**config.mk**
```make
export PLATFORM = asap7
export DESIGN_NAME = maquina_maluca_monitor
export DESIGN_NICKNAME = d
export VERILOG_FILES = /design/src/rtl/maquina_maluca.sv
export SDC_FILE = /design/constraint.sdc
export NUM_CORES = 1
export LEC_CHECK = 0
export ABC_AREA = 1
export BUFFER_PORTS_ARGS = -buffer_cell BUFx4_ASAP7_75t_R
export CORE_MARGIN = 2.5
export CORE_UTILIZATION = 25
export CORNER = TC
export CTS_CLUSTER_DIAMETER = 50
export DETAILED_ROUTE_END_ITERATION = 10
export PLACE_DENSITY_LB_ADDON = 0.25
export SLEW_MARGIN = 10
export SYNTH_ARGS = -nofsm -noshare
export SYNTH_HDL_FRONTEND = slang
export SYNTH_SLANG_ARGS = --single-unit
```
**constraint.sdc**
```tcl
# times in ps, capacitances in fF
create_clock -name clk -period 460 [get_ports clk]
set_clock_uncertainty 20 [all_clocks]
set_input_delay 92 -clock clk [delete_from_list [all_inputs] [get_ports clk]]
set_output_delay 92 -clock clk [all_outputs]
set_load 3 [all_outputs]
```
**src/rtl/maquina_maluca.sv**
```systemverilog
// Passive checker for the maquina_maluca coffee FSM: validates every observed
// transition, measures clean brew runs and latches the first error cause.
module maquina_maluca_monitor #(
  parameter int MAX_DWELL  = 16,
  parameter int MAX_REFILL = 3,
  parameter int CNT_W      = 16
) (
  input  logic             clk,
  input  logic             rst,
  input  logic             start,
  input  logic [3:0]       state,
  input  logic             clear_err,
  output logic             run_active,
  output logic             done,
  output logic             erro,
  output logic [2:0]       err_code,
  output logic [CNT_W-1:0] run_cycles,
  output logic [3:0]       refill_count,
  output logic [7:0]       runs_ok
);

  localparam int DW_W = $clog2(MAX_DWELL + 1);

  typedef enum logic [1:0] {M_WAIT_IDLE, M_IDLE, M_RUN, M_ERROR} mstate_t;

  mstate_t          mst;
  logic [3:0]       prev_state;
  logic [DW_W-1:0]  dwell;
  logic [3:0]       refill;
  logic             start_seen;
  logic [CNT_W-1:0] run_cnt;

  logic            ill, changed, bad_trans, legal;
  logic [DW_W-1:0] dwell_nx;
  logic [3:0]      refill_nx;
  logic [2:0]      idle_code, run_code;

  always_comb begin
    legal = 1'b0;
    case (prev_state)
      4'd1:    legal = (state == 4'd2);
      4'd2:    legal = (state == 4'd3);
      4'd3:    legal = (state == 4'd4) || (state == 4'd5);
      4'd4:    legal = (state == 4'd3);
      4'd5:    legal = (state == 4'd6);
      4'd6:    legal = (state == 4'd7);
      4'd7:    legal = (state == 4'd8);
      4'd8:    legal = (state == 4'd9);
      4'd9:    legal = (state == 4'd1);
      default: legal = 1'b0;
    endcase
    ill       = (state == 4'd0) || (state > 4'd9);
    changed   = (state != prev_state);
    bad_trans = changed && !legal;
    dwell_nx  = changed ? DW_W'(1) : dwell + DW_W'(1);
    refill_nx = refill + 4'((changed && state == 4'd4) ? 1 : 0);

    // Lowest code wins when several causes hit on the same sample.
    idle_code = 3'd0;
    if (ill)                                 idle_code = 3'd1;
    else if (bad_trans)                      idle_code = 3'd2;
    else if (state == 4'd2 && !start_seen)   idle_code = 3'd3;

    run_code = 3'd0;
    if (ill)                                 run_code = 3'd1;
    else if (bad_trans)                      run_code = 3'd2;
    else if (refill_nx > 4'(MAX_REFILL))     run_code = 3'd4;
    else if (dwell_nx >= DW_W'(MAX_DWELL))   run_code = 3'd5;
  end

  always_ff @(posedge clk) begin
    if (rst) begin
      mst          <= M_WAIT_IDLE;
      prev_state   <= 4'd0;
      dwell        <= '0;
      refill       <= '0;
      start_seen   <= 1'b0;
      run_cnt      <= '0;
      run_active   <= 1'b0;
      done         <= 1'b0;
      erro         <= 1'b0;
      err_code     <= 3'd0;
      run_cycles   <= '0;
      refill_count <= '0;
      runs_ok      <= '0;
    end else begin
      prev_state <= state;
      done       <= 1'b0;
      case (mst)
        M_WAIT_IDLE: begin
          if (state == 4'd1) begin
            mst        <= M_IDLE;
            start_seen <= start;
          end
        end
        M_IDLE: begin
          if (idle_code != 3'd0) begin
            mst        <= M_ERROR;
            erro       <= 1'b1;
            err_code   <= idle_code;
            start_seen <= 1'b0;
          end else if (changed) begin
            // Only a started 1->2 survives the checks above.
            mst        <= M_RUN;
            run_cnt    <= CNT_W'(1);
            refill     <= 4'd0;
            dwell      <= DW_W'(1);
            start_seen <= 1'b0;
            run_active <= 1'b1;
          end else if (start) begin
            start_seen <= 1'b1;
          end
        end
        M_RUN: begin
          if (run_code != 3'd0) begin
            mst        <= M_ERROR;
            erro       <= 1'b1;
            err_code   <= run_code;
            run_active <= 1'b0;
          end else if (prev_state == 4'd9 && state == 4'd1) begin
            mst          <= M_IDLE;
            done         <= 1'b1;
            run_active   <= 1'b0;
            run_cycles   <= run_cnt;
            refill_count <= refill;
            if (runs_ok != 8'hff) runs_ok <= runs_ok + 8'd1;
          end else begin
            run_cnt <= run_cnt + CNT_W'(changed ? 1 : 0);
            dwell   <= dwell_nx;
            refill  <= refill_nx;
          end
        end
        M_ERROR: begin
          if (clear_err) begin
            mst      <= M_WAIT_IDLE;
            erro     <= 1'b0;
            err_code <= 3'd0;
          end
        end
        default: mst <= M_WAIT_IDLE;
      endcase
    end
  end

endmodule

```
==> flow_summary_export.csv <==
group,metric,value,unit
setup_path,max_stage_delay,83,ps
clock_network,clock-sinks,66,
setup_path,crit_path_end_kind,"register",
setup_path,arrival,457,ps
yosys,synth_simple_gate_area_share,29.2,%
setup_path,cp_slowest_cell,"DFFHQNx1",
global_routing,grt_pass1_wl,1.98,mm
setup_path,crit_path_start_kind,"register",
setup_path,cp_max_fo,10,
yosys,syn_area_per_cell,0.120,um2
placed_design,port_buffers,41,
global_routing,grtUsagem4,1.49,%
sta,setup-violations-final,0,
sta,rsz0062_at_grt,"no",
global_routing,grt_use_total,3.66,%
setup_path,crit-reg2reg-launch,"prev_state[0]",
global_routing,overflow,0,
yosys,ys_warn_count,1,
sta,slew_violations,0,
finish,antenna_cells,0,
yosys,synthFlopType,"DFFHQNx1",
clock_network,cts_resized,0,
clock_network,cts_hold_buffers,0,
finish,synthToLayoutAreaGrowth,14.9,%
clock_network,cts_made_buffers,9,
yosys,synth_compound_area_share,24.5,%
clock_network,clk_pin_slew,22,ps
die,die_x,20.6,um
yosys,synth_cell_types,34,
min_path,hold_class,"register to register",
min_path,min_from,"dwell[3]",
setup_path,crit_type,"register to register",
die,die_h,20.6,um
detailed_routing,vias,3962,
finish,post-route-util,29.7,%
finish,fin_area,69.6,um2
clock_network,cts_buffer_depth,2,
sta,worst_pin_slew,145,ps
yosys,synthArstFlopShare,0,%
detailed_routing,viasPerCell,5.92,
global_routing,grtUsagem2,7.64,%
power_and_ir_drop,p_leak,64.5,nW
detailed_routing,drt_iter0_markers,52,
placed_design,hpwlAfterDp,1.00,mm
clock_network,root_buffer,"BUFx4",
sta,finalCriticalPeriod,427,ps
detailed_routing,routed_wl,1.24,mm
yosys,synth_xor_area_share,4.53,%
sta,hold_viol,0,
detailed_routing,ant_nets,0,
global_routing,grt_max_degree,39,
die,io_pins,42,
yosys,synth_comb_area_leader,"simple AND/OR/NAND/NOR gates",
sta,relSlewSlack,54.7,%
sta,hold_ws,31.4,ps
detailed_routing,firstDrtPassIters,3,
setup_path,crit_chain,"XOR2x2, NAND2x2, NOR2x2, NOR2x2, NAND2x1, AOI21x1, NOR3x1, NAND3x2, NOR2x2, BUFx3, AO21x1, AOI21x1",
power_and_ir_drop,vdd_drop_max,1.53,mV
detailed_routing,wire_per_inst,1.85,um
sta,tns,0,ps
global_routing,busiest_layer,"M2",
clock_network,htreeDepth,3,
clock_network,worstSkewPairLatency,63,ps
setup_path,cpMostUsedCell,"NOR2x2",
clock_network,cts_setup_buffers,0,
detailed_routing,drc,0,
sta,fin_crit_sh,92.8,%
global_routing,use_m3,7.50,%
finish,drive_above_1_share,25.0,%
power_and_ir_drop,p_total,432,uW
yosys,ys_seq_elements,66,
setup_path,worstPathRequired,490,ps
die,initial_utilization,25.8,%
yosys,ys_seq_area_share,31.8,%
yosys,synthAdderAreaFrac,0,%
yosys,synth_area,60.6,um2
placed_design,gp_congestion,0.530,
die,core-area,234,um2
global_routing,grt_pass1_vias,3918,
placed_design,placed_cell_area,67.6,um2
job,maxCapViolations,0,
setup_path,cp-startpoint,"prev_state[0]",
finish,fin_nets,561,
die,num_rows,56,
yosys,syn_inst,504,
clock_network,cts_tree,"done",
power_and_ir_drop,cellPowerDensity,6210,mW/mm2
run_status,status,"finished clean",
sta,fmax,2.34,GHz
yosys,syn_nets,512,
die,fp.dieArea,423,um2
[state kept, by name, summed over array words and instances (netlist names)]
signal and cells:
err_code 3, prev_state 4, runs_ok 8, done 1
refill_count 4, mst 2, run_cycles 16, run_active 1
start_seen 1, run_cnt 16, refill 4, dwell 5
erro 1
[cells in the final DEF, fill, tap and decap left out, types with 3 or more instances in the layout]
master | netlist | final
NOR2x2 | 6 | 6
OAI21x1 | 21 | 21
NOR3x1 | 7 | 7
AND2x2 | 13 | 13
NAND2x2 | 5 | 5
AO21x1 | 35 | 35
BUFx2 | 11 | 3
NAND3x1 | 5 | 5
OA211x2 | 3 | 3
DFFHQNx1 | 66 | 66
NAND2x1 | 59 | 59
OA21x2 | 12 | 12
XNOR2x2 | 5 | 5
AOI21x1 | 61 | 61
BUFx3 | 2 | 17
OR3x1 | 7 | 7
INVx2 | 3 | 3
NOR2x1 | 51 | 51
BUFx4 | 0 | 50
NAND3x2 | 3 | 3
INVx1 | 83 | 83
AND3x1 | 15 | 15
XOR2x2 | 11 | 11
[power by group]
group	total, mW	internal (mW)	switching [mW]
registers	0.188	0.181	0.00641
logic	0.104	0.0420	0.0617
clock network	0.141	0.0811	0.0601
total	0.432	0.304	0.128
[worst paths after layout]
check	end	slack, ps	cells after the start
hold / removal	dwell[3]	31	1
setup / recovery	run_cycles[4]	33	12
setup reg to reg	run_cycles[4]	33	12
hold reg to reg	dwell[3]	31	1
[final cells by class]
class | count | area, um2
inverters | 87 | 3.88
well taps | 112 | 3.27
flip-flops and latches | 66 | 19.2
clock buffers | 15 | 1.98
multi-input cells | 329 | 35.3
repair buffers | 60 | 5.96
fillers | 1122 | 165
[kinds of logic (layout without fill, tap and decap cells)]
kind of cell	after synthesis	count (layout)
AOI/OAI and AO/OA	136	136
xor gates and xnor gates	17	17
buffers and inverters	109	162
DFF	66	66
and+or+nand+nor	176	176
[metrics by stage]
stage          std cells  setup slack, ps
4_1_cts              669             29.8
2_1_floorplan        504             17.6
6_report             669             33.2
3_5_place_dp         654           -0.726
3_3_place_gp         654             5.70
5_1_grt              669             15.3
[metal layers]
| layer | share of wire, % | routed length, um | vias up |
|---|---|---|---|
| M7 | 0 | 0 | - |
| M6 | 0 | 0 | 0 |
| M5 | 2.4 | 30 | 0 |
| M4 | 6.6 | 82 | 35 |
| M3 | 50 | 621 | 97 |
| M2 | 41 | 507 | 2142 |
| M1 | - | - | 1688 |
[worst max-delay path, delay by kind of cell (launching register included)]
kind | cells | cell delay (ps)
xor gates and xnor gates | 1 | 47
and+or+nand+nor | 7 | 158
buffers and inverters | 1 | 34
AOI/OAI and AO/OA | 3 | 66
DFF | 1 | 83
[synth_stat cells, types with 4 or more instances]
master,count,area (um2)
AND2x2,13,1.14
AND3x1,15,1.31
AO21x1,35,3.06
AOI21x1,61,7.12
BUFx2,11,0.802
BUFx4f,4,0.467
BUFx6f,5,0.729
DFFHQNx1,66,19.2
INVx1,83,3.63
NAND2x1,59,5.16
NAND2x2,5,0.729
NAND3x1,5,0.802
NOR2x1,51,4.46
NOR2x2,6,0.875
NOR3x1,7,1.12
OA21x2,12,1.22
OAI21x1,21,2.45
OR3x1,7,0.612
XNOR2x2,5,0.802
XOR2x2,11,1.76
Note: power is estimated with default switching activity, not from simulation.
